File: src/rtl/disp_scan_if.sv
// Bus between the value-producing datapath and the display scan controller.
// The master side supplies digit values; the slave side drives the encoder code and digit enables.
interface disp_scan_if #(
    parameter int N_DIGITS = 4
);
    logic                    load;
    logic [4*N_DIGITS-1:0]   data_in;
    logic                    lz_blank;
    logic [3:0]              code;
    logic [N_DIGITS-1:0]     an;
    logic                    pending;
    logic                    frame_tick;

    modport master (
        output load, data_in, lz_blank,
        input  code, an, pending, frame_tick
    );

    modport slave (
        input  load, data_in, lz_blank,
        output code, an, pending, frame_tick
    );
endinterface

File: src/rtl/disp_scan_ctrl.sv
// Multiplexed seven-segment scan controller: double-buffered digit values, per-slot blanking,
// frame-aligned commit of new values and optional leading-zero suppression.
module disp_scan_ctrl #(
    parameter int N_DIGITS     = 4,
    parameter int DIV          = 1000,
    parameter int BLANK_CYCLES = 2
) (
    input  logic         clk,
    input  logic         rst_n,
    disp_scan_if.slave   bus
);
    localparam int CW = (DIV > 1) ? $clog2(DIV) : 1;
    localparam int IW = $clog2(N_DIGITS);
    localparam int DW = 4 * N_DIGITS;
    localparam logic [CW-1:0] CNT_LAST = CW'(DIV - 1);
    localparam logic [CW-1:0] CNT_SHOW = CW'(BLANK_CYCLES);
    localparam logic [IW-1:0] IDX_LAST = IW'(N_DIGITS - 1);

    typedef enum logic {PH_BLANK, PH_SHOW} phase_t;

    logic [CW-1:0]       cnt_reg, cnt_next;
    logic [IW-1:0]       idx_reg, idx_next;
    logic [DW-1:0]       active_reg, shadow_reg;
    logic                pending_reg;
    logic [N_DIGITS-1:0] an_reg;
    logic                frame_tick_reg;
    phase_t              phase_reg;

    logic                cnt_wrap, frame_wrap;
    logic [N_DIGITS-1:0] onehot_next;
    logic [3:0]          nib [N_DIGITS];
    logic [N_DIGITS-1:0] zero_or_blank;
    logic [N_DIGITS-1:0] suppress;
    logic                run;
    logic [3:0]          cur_digit;
    logic                cur_hidden;

    assign cnt_wrap   = (cnt_reg == CNT_LAST);
    assign frame_wrap = cnt_wrap && (idx_reg == IDX_LAST);

    always_comb begin
        cnt_next = cnt_reg + 1'b1;
        idx_next = idx_reg;
        if (cnt_wrap) begin
            cnt_next = '0;
            idx_next = (idx_reg == IDX_LAST) ? '0 : idx_reg + 1'b1;
        end
    end

    genvar gi;
    generate
        for (gi = 0; gi < N_DIGITS; gi++) begin : g_digit
            assign onehot_next[gi]   = (idx_next == IW'(gi));
            assign nib[gi]           = active_reg[gi*4 +: 4];
            assign zero_or_blank[gi] = (nib[gi] == 4'h0) || (nib[gi] == 4'hF);
        end
    endgenerate

    // A digit is suppressed when it and every more significant digit is zero or blank;
    // digit 0 always stays visible so a zero value still reads as "0".
    always_comb begin
        run      = 1'b1;
        suppress = '0;
        for (int k = N_DIGITS - 1; k >= 0; k--) begin
            run         = run & zero_or_blank[k];
            suppress[k] = run & (k != 0);
        end
    end

    assign cur_digit  = nib[idx_reg];
    assign cur_hidden = (cur_digit == 4'hF) || (bus.lz_blank && suppress[idx_reg]);

    // Enables and phase are registered from the next-state values so an never glitches;
    // only code keeps a live path from lz_blank.
    always_ff @(posedge clk or negedge rst_n) begin
        if (!rst_n) begin
            cnt_reg        <= '0;
            idx_reg        <= '0;
            active_reg     <= {DW{1'b1}};
            shadow_reg     <= {DW{1'b1}};
            pending_reg    <= 1'b0;
            an_reg         <= '0;
            frame_tick_reg <= 1'b0;
            phase_reg      <= PH_BLANK;
        end else begin
            cnt_reg        <= cnt_next;
            idx_reg        <= idx_next;
            phase_reg      <= (cnt_next >= CNT_SHOW) ? PH_SHOW : PH_BLANK;
            an_reg         <= (cnt_next >= CNT_SHOW) ? onehot_next : '0;
            frame_tick_reg <= (cnt_next == CNT_LAST) && (idx_next == IDX_LAST);
            if (frame_wrap && pending_reg)
                active_reg <= shadow_reg;
            if (bus.load) begin
                shadow_reg  <= bus.data_in;
                pending_reg <= 1'b1;
            end else if (frame_wrap) begin
                pending_reg <= 1'b0;
            end
        end
    end

    assign bus.code       = (phase_reg == PH_SHOW && !cur_hidden) ? cur_digit + 4'd1 : 4'd0;
    assign bus.an         = an_reg;
    assign bus.pending    = pending_reg;
    assign bus.frame_tick = frame_tick_reg;
endmodule

File: src/flat_wrapper.sv
// flat-port wrapper written by rule: the top's interface ports become plain ports
module disp_scan_ctrl_flat 
#(
    parameter int N_DIGITS     = 4,
    parameter int DIV          = 1000,
    parameter int BLANK_CYCLES = 2
)
  (clk, rst_n, bus_load, bus_data_in, bus_lz_blank, bus_code, bus_an, bus_pending, bus_frame_tick);
  disp_scan_if #(.N_DIGITS(N_DIGITS)) bus_i ();
  input  logic clk;
  input  logic rst_n;
  input wire logic [$bits(bus_i.load)-1:0] bus_load;
  input wire logic [$bits(bus_i.data_in)-1:0] bus_data_in;
  input wire logic [$bits(bus_i.lz_blank)-1:0] bus_lz_blank;
  output wire logic [$bits(bus_i.code)-1:0] bus_code;
  output wire logic [$bits(bus_i.an)-1:0] bus_an;
  output wire logic [$bits(bus_i.pending)-1:0] bus_pending;
  output wire logic [$bits(bus_i.frame_tick)-1:0] bus_frame_tick;
  assign bus_i.load = bus_load;
  assign bus_i.data_in = bus_data_in;
  assign bus_i.lz_blank = bus_lz_blank;
  assign bus_code = bus_i.code;
  assign bus_an = bus_i.an;
  assign bus_pending = bus_i.pending;
  assign bus_frame_tick = bus_i.frame_tick;
  disp_scan_ctrl #(.N_DIGITS(N_DIGITS), .DIV(DIV), .BLANK_CYCLES(BLANK_CYCLES)) u_core (.clk(clk), .rst_n(rst_n), .bus(bus_i));
endmodule
File: config.mk
export PLATFORM = ihp-sg13g2
export DESIGN_NAME = disp_scan_ctrl_flat
export DESIGN_NICKNAME = d
export VERILOG_FILES = /design/src/rtl/disp_scan_if.sv /design/src/rtl/disp_scan_ctrl.sv /design/src/flat_wrapper.sv
export SDC_FILE = /design/constraint.sdc
export NUM_CORES = 1
export LEC_CHECK = 0
export ABC_AREA = 1
export BUFFER_PORTS_ARGS = -buffer_cell sg13g2_buf_2
export CAP_MARGIN = 20
export CORE_ASPECT_RATIO = 1.4
export CORE_UTILIZATION = 40
export DETAILED_ROUTE_END_ITERATION = 10
export GPL_ROUTABILITY_DRIVEN = 1
export PLACE_DENSITY = 0.68
export SYNTH_ARGS = -nofsm -noshare
export SYNTH_HDL_FRONTEND = slang
export SYNTH_SLANG_ARGS = --single-unit
File: constraint.sdc
create_clock -name clk -period 1.6 [get_ports clk]
set_input_delay 0.24 -clock clk [delete_from_list [all_inputs] [get_ports clk]]
set_output_delay 0.24 -clock clk [all_outputs]
set_load 0.03 [all_outputs]
## After elaboration in Yosys (flattened, before gate mapping)

Cells that the tools add are included.
Widths: inputs -> output; s select.

- Register bits: 51
- Input port bits: 20
- Output and inout bits: 10
- Word-level logic and storage cells: 55

- Add/subtract/negate cells: 3
- $lt $le $gt $ge: 3
- Equality and inequality tests: 10
- Mux-type cells: 13
- Bitwise logic cells: 3
- Reductions and logical operators: 15

Operators by type and width:

| operator | count |
|---|---|
| $eq 10x10->1 const B | 2 |
| $eq 4x4->1 const B | 4 |
| $mux 4 | 4 |
| $logic_not 4->1 | 3 |
| $add 10x1->10 const B | 1 |
| $ge 10x2->1 const B | 1 |
| $mux 10 | 1 |
| $bmux 4 s2 | 1 |
| $eq 2x2->1 const B | 3 |
| $logic_and 1x1->1 | 5 |
| $add 4x1->4 const B | 1 |
| $logic_or 1x1->1 | 4 |
| $mux 1 | 4 |
| $mux 2 | 2 |
| $ge 3x3->1 const B | 1 |
| $lt 2x3->1 const B | 1 |
| $not 2->3 | 1 |
| $add 2x1->2 const B | 1 |
| $and 1x1->1 | 2 |
| $bmux 1 s2 | 1 |
| $eq 2x1->1 const B | 1 |
| $logic_not 2->1 | 1 |
| $reduce_bool 2->1 | 1 |
| $logic_not 1->1 | 1 |

## Logic depth before layout (Yosys ltp)

Gate-level depths: netlist of run 1.

- Word-level depth: 11
- Gate-level depth with buffers: 10
- Depth with buffers taken out: 10

## Worst setup path before layout of run 1

Ideal clock, no wire load.

- Path type: register to output
- Start: register u_core.idx_reg[0]
- End: output port bus_code[3]
- Arrival: 1056 ps
- Data required time: 1360 ps
- Path slack: 304 ps
- Cell stages (with the launch flop): 9
- Path buffers: 1
- Cells stage by stage: dfrbpq_1 > buf_1 > nand2_1 > a22oi_1 > nand2_1 > inv_1 > nand2_1 > nand2_1 > nor2b_1

- Cells in the longest elaborated chain, start to end: 9
- Elaborated cells on any way between the ends: 13
- Those cells by class: 1 x add/sub; 1 x eq/ne; 6 x mux; 1 x bitwise; 4 x reduce/logical

RTL lines:

| item | RTL line | source |
|---|---|---|
| from (decl) | disp_scan_ctrl.sv:22 | `logic [IW-1:0] idx_reg, idx_next;` |
| from (signal assigned) | disp_scan_ctrl.sv:87 | `idx_reg <= idx_next;` |
| parallel branches: the longest is 8 deep, another holds $add 4x1->4 | -- |  |
| $mux 4 (*) | disp_scan_ctrl.sv:102 | `assign bus.code = (phase_reg == PH_SHOW && !cur_hidden) ? cur_digit + 4'd1 : 4'd0;` |
| to (decl) | flat_wrapper.sv:15 | `output wire logic [$bits(bus_i.code)-1:0] bus_code;` |

Mark *: on every way between the ends. The select of a mux whose other input is x is not followed.

## Worst setup path in the final report of run 1

- Start: register u_core.idx_reg[0]
- End: output port bus_code[0]

Same word-level chain as after synthesis.

==> run metrics, run 1 <==
cell with the most instances after synthesis dfrbpq_1; largest net degree at the start of global routing 9; PnR worst setup slack 52.0 ps; maximum frequency from static timing analysis around 0.65 GHz; # diodes 0; DR vias approximately 1800; synthesis-to-layout area growth 13.5%; Power, Total 2.27 mW; CTS root buffer buf_4; Total Die Area approximately 19000 µm²; result of the run completed; Non-Filler Cell Area, Final around 4800 µm²; clock latency reported for the late side of the worst-skew pair about 230 ps; wirelength, routed 6.51 mm; most area-hungry cell type in the Yosys netlist dfrbpq_1; mean post-synth cell area 16.7 µm²; number of input and output port buffers inserted 29; setup repair after global routing missed its margin yes; cells taking the most area after synthesis dfrbpq_1 59%, a21oi_1 7.9%, nor2_1 6.3%; register bit total from synthesis 51; global-route total usage across every layer 4.93%; startpoint class of the critical path register; number of max-capacitance violations reported 0; DR DRC count 0; number of sinks driven by the clock tree 51; horizontal extent of the die ~120 µm; setup violation total in the final timing report 0; number of hold violations in the final report 0; global-route wire length before repair between 10 and 15 mm; number of tapcells 0; CTS tree built; initial core utilization 41.8%; most common library cells after synthesis 51 x dfrbpq_1, 37 x a21oi_1, 37 x nor2_1; leftover overflow at the end of global routing 0; sequential cell area fraction in the yosys report 58.7%; number of levels the H-tree was split into 3; post-detailed-route wirelength per cell 20.7 µm; std cell rows 31; last weighted congestion value of the routability-driven placer 0.474; post-route ant nets 0; headroom to the max-slew limit 90.8%; final setup skew 6.74 ps; worst min-delay path class input pin to register; required time worst endpoint 1360 ps; leakage power roughly 350 nW; Critical Setup Path Class register to output pin; I/O pin total 30; initial antenna violation count 0; Main synth FF type dfrbpq_1; vias in the first global route ~1800; shortest period the worst path allows 1550 ps; pre-CTS worst setup slack 177 ps; number of search-and-repair iterations in the first detailed-routing pass 4; period utilization a little over nine tenths; PwrDens 470 nW/µm²; number of pins exceeding their max-slew limit in the final report 0; fraction of post-synthesis cell area in the top cell type by area 58.7%; max-fanout violation count 0; maximum vdd ir drop roughly 0.0045 V; distinct cell type count of the synthesized netlist 28; placed wire-length estimate 5.19 mm; synthesized netlist cell count 255; initial detailed-routing violation count 93; count of warnings emitted by yosys 1; Core Region 10200 µm²; number of filler cells placed in the layout 610; cell area after technology mapping 4260 µm²; post-place instance area 4580 µm²; number of buffers created by CTS 9; # nets final 331; sort of element at the end of the critical path output pin; maximum fanout along the worst path 8; clock-pin slew on the worst setup and hold paths 50 ps; layout cell share with drive strength beyond 1 18.8%; hold buffer count at cts 0; post-synth net total 275; transition at the pin with the smallest max-transition slack 232 ps; die height about 160 µm; vias per std cell around 5.7; maximum number of buffers from clock root to sink 2; Arrival @ worst endpoint 1310 ps
## final cells by class
class | count | area (µm²) | area share [%]
clock buffer | 9 | 131 | 2.70
multi-input combinational | 162 | 1500 | 31.0
sequential | 51 | 2500 | 51.8
clock inverter | 5 | 27.2 | 0.563
inverter | 33 | 194 | 4.02
timing repair buffer | 54 | 481 | 9.95
## routing by layer
metal / wire (µm) / vias to the layer above / track usage [%]
Metal4: 137 / 0 / 0
Metal5: 0 / - / 0
Metal3: 2650 / 40 / 7.42
Metal2: 3720 / 764 / 12.8
Metal1: - / 997 / -
## logic make-up after synthesis
kind of cell              Yosys count  synth area share [%]
DFF                                51                  58.7
muxes                               7                  2.98
AOI/OAI and AO/OA                  47                  10.2
xor gates and xnor gates            3                  1.02
buffers and inverters              42                  6.43
and+or+nand+nor                   105                  20.7
## metrics by stage
step                      setup TNS [ps]  cells  utilization (%)  hold WS (ps)
after CTS                              0    310             46.7           126
after global placement                 0    296             45.0           286
after floorplan                        0    255                -           269
after global routing                -147    314             47.5           113
after detailed placement               0    296             45.0           288
final                                  0    314             47.5           137
## worst paths after layout
check | from | end | slack (ps) | cells after the start
worst min-delay path | bus_data_in[14] | u_core.shadow_reg[14] | 140 | 2
worst max register to register | u_core.cnt_reg[1] | u_core.active_reg[6] | 210 | 8
max in group asynchronous | rst_n | u_core.active_reg[15] | 840 | 3
worst max-delay path | u_core.idx_reg[0] | bus_code[0] | 50 | 9
worst min register to register | u_core.shadow_reg[6] | u_core.shadow_reg[6] | 300 | 2
min in group asynchronous | rst_n | u_core.cnt_reg[5] | 260 | 1
## placed cells by master, fill, tap and decap left out, drive strengths merged, types with 7 or more instances in the layout
| cell type | instances |
|---|---|
| a21oi | 37 |
| buf | 63 |
| dfrbpq | 51 |
| inv | 38 |
| mux2 | 7 |
| nand2 | 26 |
| nand3 | 12 |
| nor2 | 39 |
| nor3 | 11 |
## where the power goes
part / switching, mW / total (mW) / internal (mW)
logic: 0.0342 / 0.0586 / 0.0244
registers: 0.0106 / 1.73 / 1.72
clock network: 0.266 / 0.483 / 0.217
## what timing repair did
| item | in CTS | in global routing |
|---|---|---|
| endpoints found under the setup margin | 2 | 4 |
| hold endpoints to repair | 0 | 0 |
| setup buffers | 0 | 4 |
| pin swaps | 2 | 7 |
| gates resized for setup | 5 | 11 |
| gates cloned | 0 | 0 |
## worst max-delay path, cell delays in order, from the launching register on
cell	delay (ps)
dfrbpq_2	240
buf_8	100
nand2_1	50
a22oi_1	150
nand2_1	110
inv_2	50
nand2_2	60
o21ai_1	130
nor2_1	70
buf_2	120
Power figures use the tool's default switching activity.
==> run 2, diff against run 1 <==
CORE_ASPECT_RATIO = default   (was 1.4)
clock period = 1.9 ns   (was 1.6 ns; I/O delays follow)
==> run 2 against run 1 <==
Hold slack better by 51 ps. Final area fell by 2.6%. Critical path depth is the same. Combinational power is 17% lower. Critical endpoint unchanged. Largest power group unchanged. Highest routed layer unchanged.
==> run metrics, run 2 (synthesized netlist as in run 1, its figures left out) <==
result of the run completed; global-route wire length before repair 10.6 mm (+2.2%); headroom to the max-slew limit 85.9% (-4.9 points); number of pins exceeding their max-slew limit in the final report 0 (unchanged); commonest non-fill, non-tap cell in the layout dfrbpq_1; total negative slack for setup checks 0 ps (unchanged); required time worst endpoint 1620 ps (+260 ps); setup repair after global routing missed its margin no; multi-input gate area in the final layout 1490 µm² (-0.85%); utilization after layout 46.7% (-0.82 points); Core Region 10100 µm² (-0.84%); number of search-and-repair iterations in the first detailed-routing pass 4 (unchanged); CP delay by family, top buffers and inverters; worst setup slack for register-to-register paths 480 ps (+270 ps); leftover overflow at the end of global routing 0 (unchanged); std cell rows 26 (-16%); period utilization between 90% and 100%; initial detailed-routing violation count 65 (-30%); DR vias 1759 (-2.3%); Sequential Power Share 75.9% (-0.3 points); largest net degree at the start of global routing 9 (unchanged); I/O pin total 30 (unchanged); maximum vdd ir drop 0.00357 V (-20%); portion of total power attributed to the clock network 21.5% (+0.2 points); # nets final 323 (-2.4%); crit-path max cell delay 250 ps (about the same); # diodes 0 (unchanged); shortest period the worst path allows 1750 ps; worst min-delay path class input pin to register; Total Die Area 19100 µm² (-0.53%); Crit path depth 9 (unchanged); most frequent cells in the layout 51 x dfrbpq_1, 37 x inv_1, 37 x nor2_1, 37 x a21oi_1, 29 x buf_2; critical path startpoint u_core.idx_reg[0]; DR DRC count 0 (unchanged); setup violation total in the final timing report 0 (unchanged); number of max-capacitance violations reported 0 (unchanged); number of tapcells 0 (unchanged); number of input and output port buffers inserted 29 (unchanged); Critical Setup Path Class register to output pin; maximum fanout along the worst path 8 (unchanged); maximum number of buffers from clock root to sink 2 (unchanged); final setup skew 5.07 ps (-1.67 ps); transition at the pin with the smallest max-transition slack 354 ps (+123 ps); Post CTS Setup Buffer Count 0 (unchanged); leakage power 357 nW (+0.88%); horizontal extent of the die 138 µm (+13%); Net Sw Frac 14.0% (+0.29 points); number of cells on the worst reg-to-reg path 7 (-1); die height 138 µm (-12%); capture point of the worst path bus_code[0]; sequential standard cell area 2500 µm² (-0.15%); series of cell instances along the critical path buf_1 -> nand2_1 -> a22oi_1 -> nand2_1 -> inv_1 -> nand2_1 -> o21ai_1 -> nor2_1 -> buf_2; cell with the biggest individual delay on the critical path dfrbpq_1; hold buffer count at cts 0 (unchanged); last weighted congestion value of the routability-driven placer 0.475 (+0.19%); cell mode on critical path nand2_1; PwrDens 407 nW/µm² (-13%); layout cell share with drive strength beyond 1 14.7% (-4.1 points); CTS root buffer buf_4; launch point of the worst reg-to-reg path u_core.cnt_reg[1]; vias per std cell 5.75 (+0.22%); maximum frequency from static timing analysis 0.570 GHz; placed wire-length estimate 5.06 mm (-2.5%); post-route ant nets 0 (unchanged); startpoint class of the critical path register; Comb pwr share 2.5% (about the same); net switching power figure 268 µW (-14%); wirelength, routed 6.45 mm (-0.92%); synthesis-to-layout area growth 10.6%; CTS tree built; post-detailed-route wirelength per cell 21.1 µm (+1.7%); Resize count post-CTS 0 (-5); sort of element at the end of the critical path output pin; clock-pin slew on the worst setup and hold paths 50 ps (about the same); number of filler cells placed in the layout 607 (-0.49%); number of buffers created by CTS 9 (unchanged); number of hold violations in the final report 0 (unchanged); initial antenna violation count 0 (unchanged); number of levels the H-tree was split into 3 (unchanged); Bufs and invs on worst path 3 (unchanged); internal power contribution 1.65 mW (-16%); clock latency reported for the late side of the worst-skew pair 230 ps (about the same); global-route total usage across every layer 4.81% (-0.12 points); initial core utilization 42.2% (+0.35 points); number of sinks driven by the clock tree 51 (unchanged); vias in the first global route 1846 (+3.4%); max-fanout violation count 0 (unchanged); RR Endpoint u_core.active_reg[6]; Arrival @ worst endpoint 1470 ps (+160 ps)
run 2: changes by cell type in the layout (fill, tap and decap cells not counted), sizes merged:
| cell | delta |
|---|---|
| buf | -8 |
run 2: stage by stage:
step / setup WS [ps] / instances / cell area, µm² / total power, mW / hold WS [ps]
final: 146 / 306 / 4710 / 1.92 / 188
after global routing: 1.20 / 306 / 4710 / 1.97 / 165
after CTS: 167 / 306 / 4710 / 1.93 / 177
after detailed placement: 418 / 292 / 4550 / 1.53 / 289
after global placement: 473 / 292 / 4550 / 1.52 / 290
after floorplan: 559 / 255 / 4260 / 1.49 / 269
run 2: power by group through the flow:
stage / Combinational [mW] / Clock [mW] / Sequential [mW]
floorplan: 0.0161 / 0 / 1.47
global placement: 0.0483 / 0 / 1.48
detailed placement: 0.0493 / 0 / 1.48
CTS: 0.0497 / 0.425 / 1.46
global route: 0.0557 / 0.461 / 1.46
finish: 0.0485 / 0.413 / 1.46
run 2: layout make-up:
type / count / share of cell area (%)
Clock buffer: 9 / 2.77
Timing Repair Buffer: 46 / 8.20
Multi-Input combinational cell: 162 / 31.5
Inverter: 33 / 3.85
Clock inverter: 5 / 0.578
Sequential cell: 51 / 53.0
run 2: worst min path at each step:
stage | start | endpoint | cells after the start
3_3_place_gp | u_core.shadow_reg[3] | u_core.shadow_reg[3] | 2
2_1_floorplan | u_core.active_reg[0] | u_core.active_reg[0] | 2
6_report | bus_data_in[1] | u_core.shadow_reg[1] | 2
5_1_grt | bus_data_in[0] | u_core.shadow_reg[0] | 2
3_5_place_dp | u_core.shadow_reg[3] | u_core.shadow_reg[3] | 2
4_1_cts | bus_data_in[7] | u_core.shadow_reg[7] | 2
run 2: worst register-to-register path: stages, from the launching register on:
cell      delay [ps]
dfrbpq_1         230
nand2_2          100
nor2b_2           90
nand3_1          140
inv_2             50
nand4_1          300
buf_1            230
mux2_1           160
run 2: metal layers:
layer / vias to the layer above / routed length (µm) / track usage, %
Metal1: 985 / - / -
Metal4: 0 / 69 / 0
Metal3: 14 / 3200 / 8.32
Metal2: 760 / 3180 / 11.3
Metal5: - / 0 / 0
==> run 3, diff against run 2 <==
CORE_MARGIN = 20   (was default)
CTS_CLUSTER_SIZE = 5   (was default)
==> run 3 against run 2 <==
Cell count increased by 0.65%. Sequential power is essentially flat. Critical path depth unchanged. First-iteration DRC count grew 46%. Clock power decreased by 4%. Hold slack worse by 5.2 ps. Count of clock-buffer cells in the layout unchanged. Power fell by 0.75%.
==> run metrics, run 3 (synthesized netlist as in run 1, its figures left out) <==
Net Sw Frac 13.3% (-0.72 points); Sequential Power Share 76.6% (+0.7 points); required time worst endpoint 1620 ps (about the same); number of pins exceeding their max-slew limit in the final report 0 (unchanged); worst setup slack for register-to-register paths 480 ps (about the same); commonest non-fill, non-tap cell in the layout dfrbpq_1; total negative slack for setup checks 0 ps (unchanged); multi-input gate area in the final layout 1490 µm² (unchanged); largest net degree at the start of global routing 9 (unchanged); global-route total usage across every layer 4.82% (+0.0082 points); headroom to the max-slew limit 83.1% (-2.7 points); DR DRC count 0 (unchanged); RR Endpoint u_core.active_reg[1]; utilization after layout 46.9% (+0.20 points); period utilization 90.5% (-1.8 points); most frequent cells in the layout 51 x dfrbpq_1, 37 x inv_1, 37 x nor2_1, 37 x a21oi_1, 32 x buf_2; PwrDens 402 nW/µm² (-1.2%); clock latency reported for the late side of the worst-skew pair 230 ps (about the same); net switching power figure 252 µW (-5.8%); Comb pwr share 2.6% (about the same); worst min-delay path class input pin to register; CTS root buffer buf_4; hold buffer count at cts 0 (unchanged); leakage power 353 nW (-1.1%); PnR worst setup slack 180 ps (+33.9 ps); number of max-capacitance violations reported 0 (unchanged); setup repair after global routing missed its margin no; shortest period the worst path allows 1720 ps (-33.9 ps); leftover overflow at the end of global routing 0 (unchanged); sequential standard cell area 2500 µm² (unchanged); internal power contribution 1.65 mW (about the same); # diodes 0 (unchanged); number of search-and-repair iterations in the first detailed-routing pass 4 (unchanged); global-route wire length before repair 10.9 mm (+3.3%); number of filler cells placed in the layout 615 (+1.3%); last weighted congestion value of the routability-driven placer 0.494 (+3.9%); Arrival @ worst endpoint 1430 ps (-40 ps); placed wire-length estimate 5.36 mm (+6.1%); number of hold violations in the final report 0 (unchanged); setup violation total in the final timing report 0 (unchanged); final setup skew 4.08 ps (-0.989 ps); die height 143 µm (+3.6%); post-route ant nets 0 (unchanged); number of levels the H-tree was split into 3 (unchanged); launch point of the worst reg-to-reg path u_core.cnt_reg[1]; Crit path depth 9 (unchanged); Core Region 10100 µm² (unchanged); Critical Setup Path Class register to output pin; maximum number of buffers from clock root to sink 2 (unchanged); std cell rows 26 (unchanged); horizontal extent of the die 143 µm (+3.6%); wirelength, routed 6.62 mm (+2.6%); start point of the worst min-delay path bus_data_in[9]; portion of total power attributed to the clock network 20.8% (-0.7 points); number of cells on the worst reg-to-reg path 7 (unchanged); number of input and output port buffers inserted 29 (unchanged); # nets final 325 (+0.62%); series of cell instances along the critical path inv_1 -> a21oi_1 -> a22oi_1 -> nand2_1 -> inv_1 -> nand2_1 -> o21ai_1 -> nor2_1 -> buf_2; capture point of the worst path bus_code[0]; max-fanout violation count 0 (unchanged); Bufs and invs on worst path 3 (unchanged); maximum frequency from static timing analysis 0.581 GHz (+2.0%); number of tapcells 0 (unchanged); initial core utilization 42.2% (unchanged); number of buffers created by CTS 9 (unchanged); number of sinks driven by the clock tree 51 (unchanged); pre-CTS worst setup slack 411 ps (-7.21 ps); layout cell share with drive strength beyond 1 15.6% (+0.88 points); cell with the biggest individual delay on the critical path dfrbpq_1; vias in the first global route 1932 (+4.7%); critical path startpoint u_core.idx_reg[0]; synthesis-to-layout area growth 11.1%; DR vias 1772 (+0.74%); I/O pin total 30 (unchanged); startpoint class of the critical path register; tightest hold margin 182 ps (-5.21 ps); result of the run completed; post-detailed-route wirelength per cell 21.5 µm (+1.9%); CTS tree built; sort of element at the end of the critical path output pin; vias per std cell 5.75 (about the same); crit-path max cell delay 250 ps (about the same); maximum fanout along the worst path 8 (unchanged); Total Die Area 20500 µm² (+7.4%); transition at the pin with the smallest max-transition slack 423 ps (+68.3 ps); maximum vdd ir drop 0.00204 V (-43%); CP delay by family, top compound AO/OA/AOI/OAI gates; initial detailed-routing violation count 95 (+46%); clock-pin slew on the worst setup and hold paths 50 ps (about the same); initial antenna violation count 0 (unchanged)
-- run 3: cell count changes in the layout (fill, tap and decap cells not counted), sizes merged --
cell	delta
buf	+2
-- run 3: how the worst min path moves through the flow --
| stage | cells after the start | slack, ps | endpoint |
|---|---|---|---|
| 2_1_floorplan | 2 | 270 | u_core.active_reg[0] |
| 3_3_place_gp | 2 | 290 | u_core.shadow_reg[8] |
| 3_5_place_dp | 2 | 290 | u_core.shadow_reg[8] |
| 4_1_cts | 2 | 170 | u_core.shadow_reg[6] |
| 5_1_grt | 2 | 160 | u_core.shadow_reg[1] |
| 6_report | 2 | 180 | u_core.shadow_reg[9] |
-- run 3: power groups by stage --
stage	clock, mW	combinational, mW	sequential (mW)
floorplan	0	0.0161	1.47
global placement	0	0.0490	1.48
detailed placement	0	0.0501	1.48
CTS	0.411	0.0505	1.46
global route	0.438	0.0560	1.46
finish	0.397	0.0495	1.46
-- run 3: cell type report --
type                       instances  share of cell area [%]
inverter                          33                    3.84
clock inverter                     5                   0.575
clock buffer                       9                    2.76
timing repair buffer              48                    8.59
multi-input combinational        162                    31.4
sequential                        51                    52.8
-- run 3: through the flow --
step           std cells  instance area, µm²  total power, mW
6_report             308                4730             1.90
5_1_grt              308                4730             1.95
4_1_cts              308                4730             1.92
3_5_place_dp         294                4570             1.53
3_3_place_gp         294                4570             1.53
2_1_floorplan        255                4260             1.49
-- run 3: timing repair --
action                                  CTS  global route
setup buffers                             0             0
endpoints found under the setup margin    0             2
resized for setup                         0             1
-- run 3: layer usage --
metal / routed length (µm) / vias to the layer above / GRT usage (%)
Metal2: 3290 / 770 / 10.8
Metal1: - / 987 / -
Metal3: 3260 / 15 / 8.65
Metal4: 68 / 0 / 0
Metal5: 0 / - / 0
-- run 3: worst register-to-register path: cells and delay by family, from the launching register on --
| kind | cells | stage delay, ps |
|---|---|---|
| AND/OR/NAND/NOR | 4 | 680 |
| buffers and inverters | 2 | 260 |
| flip-flops | 1 | 230 |
| multiplexers | 1 | 140 |
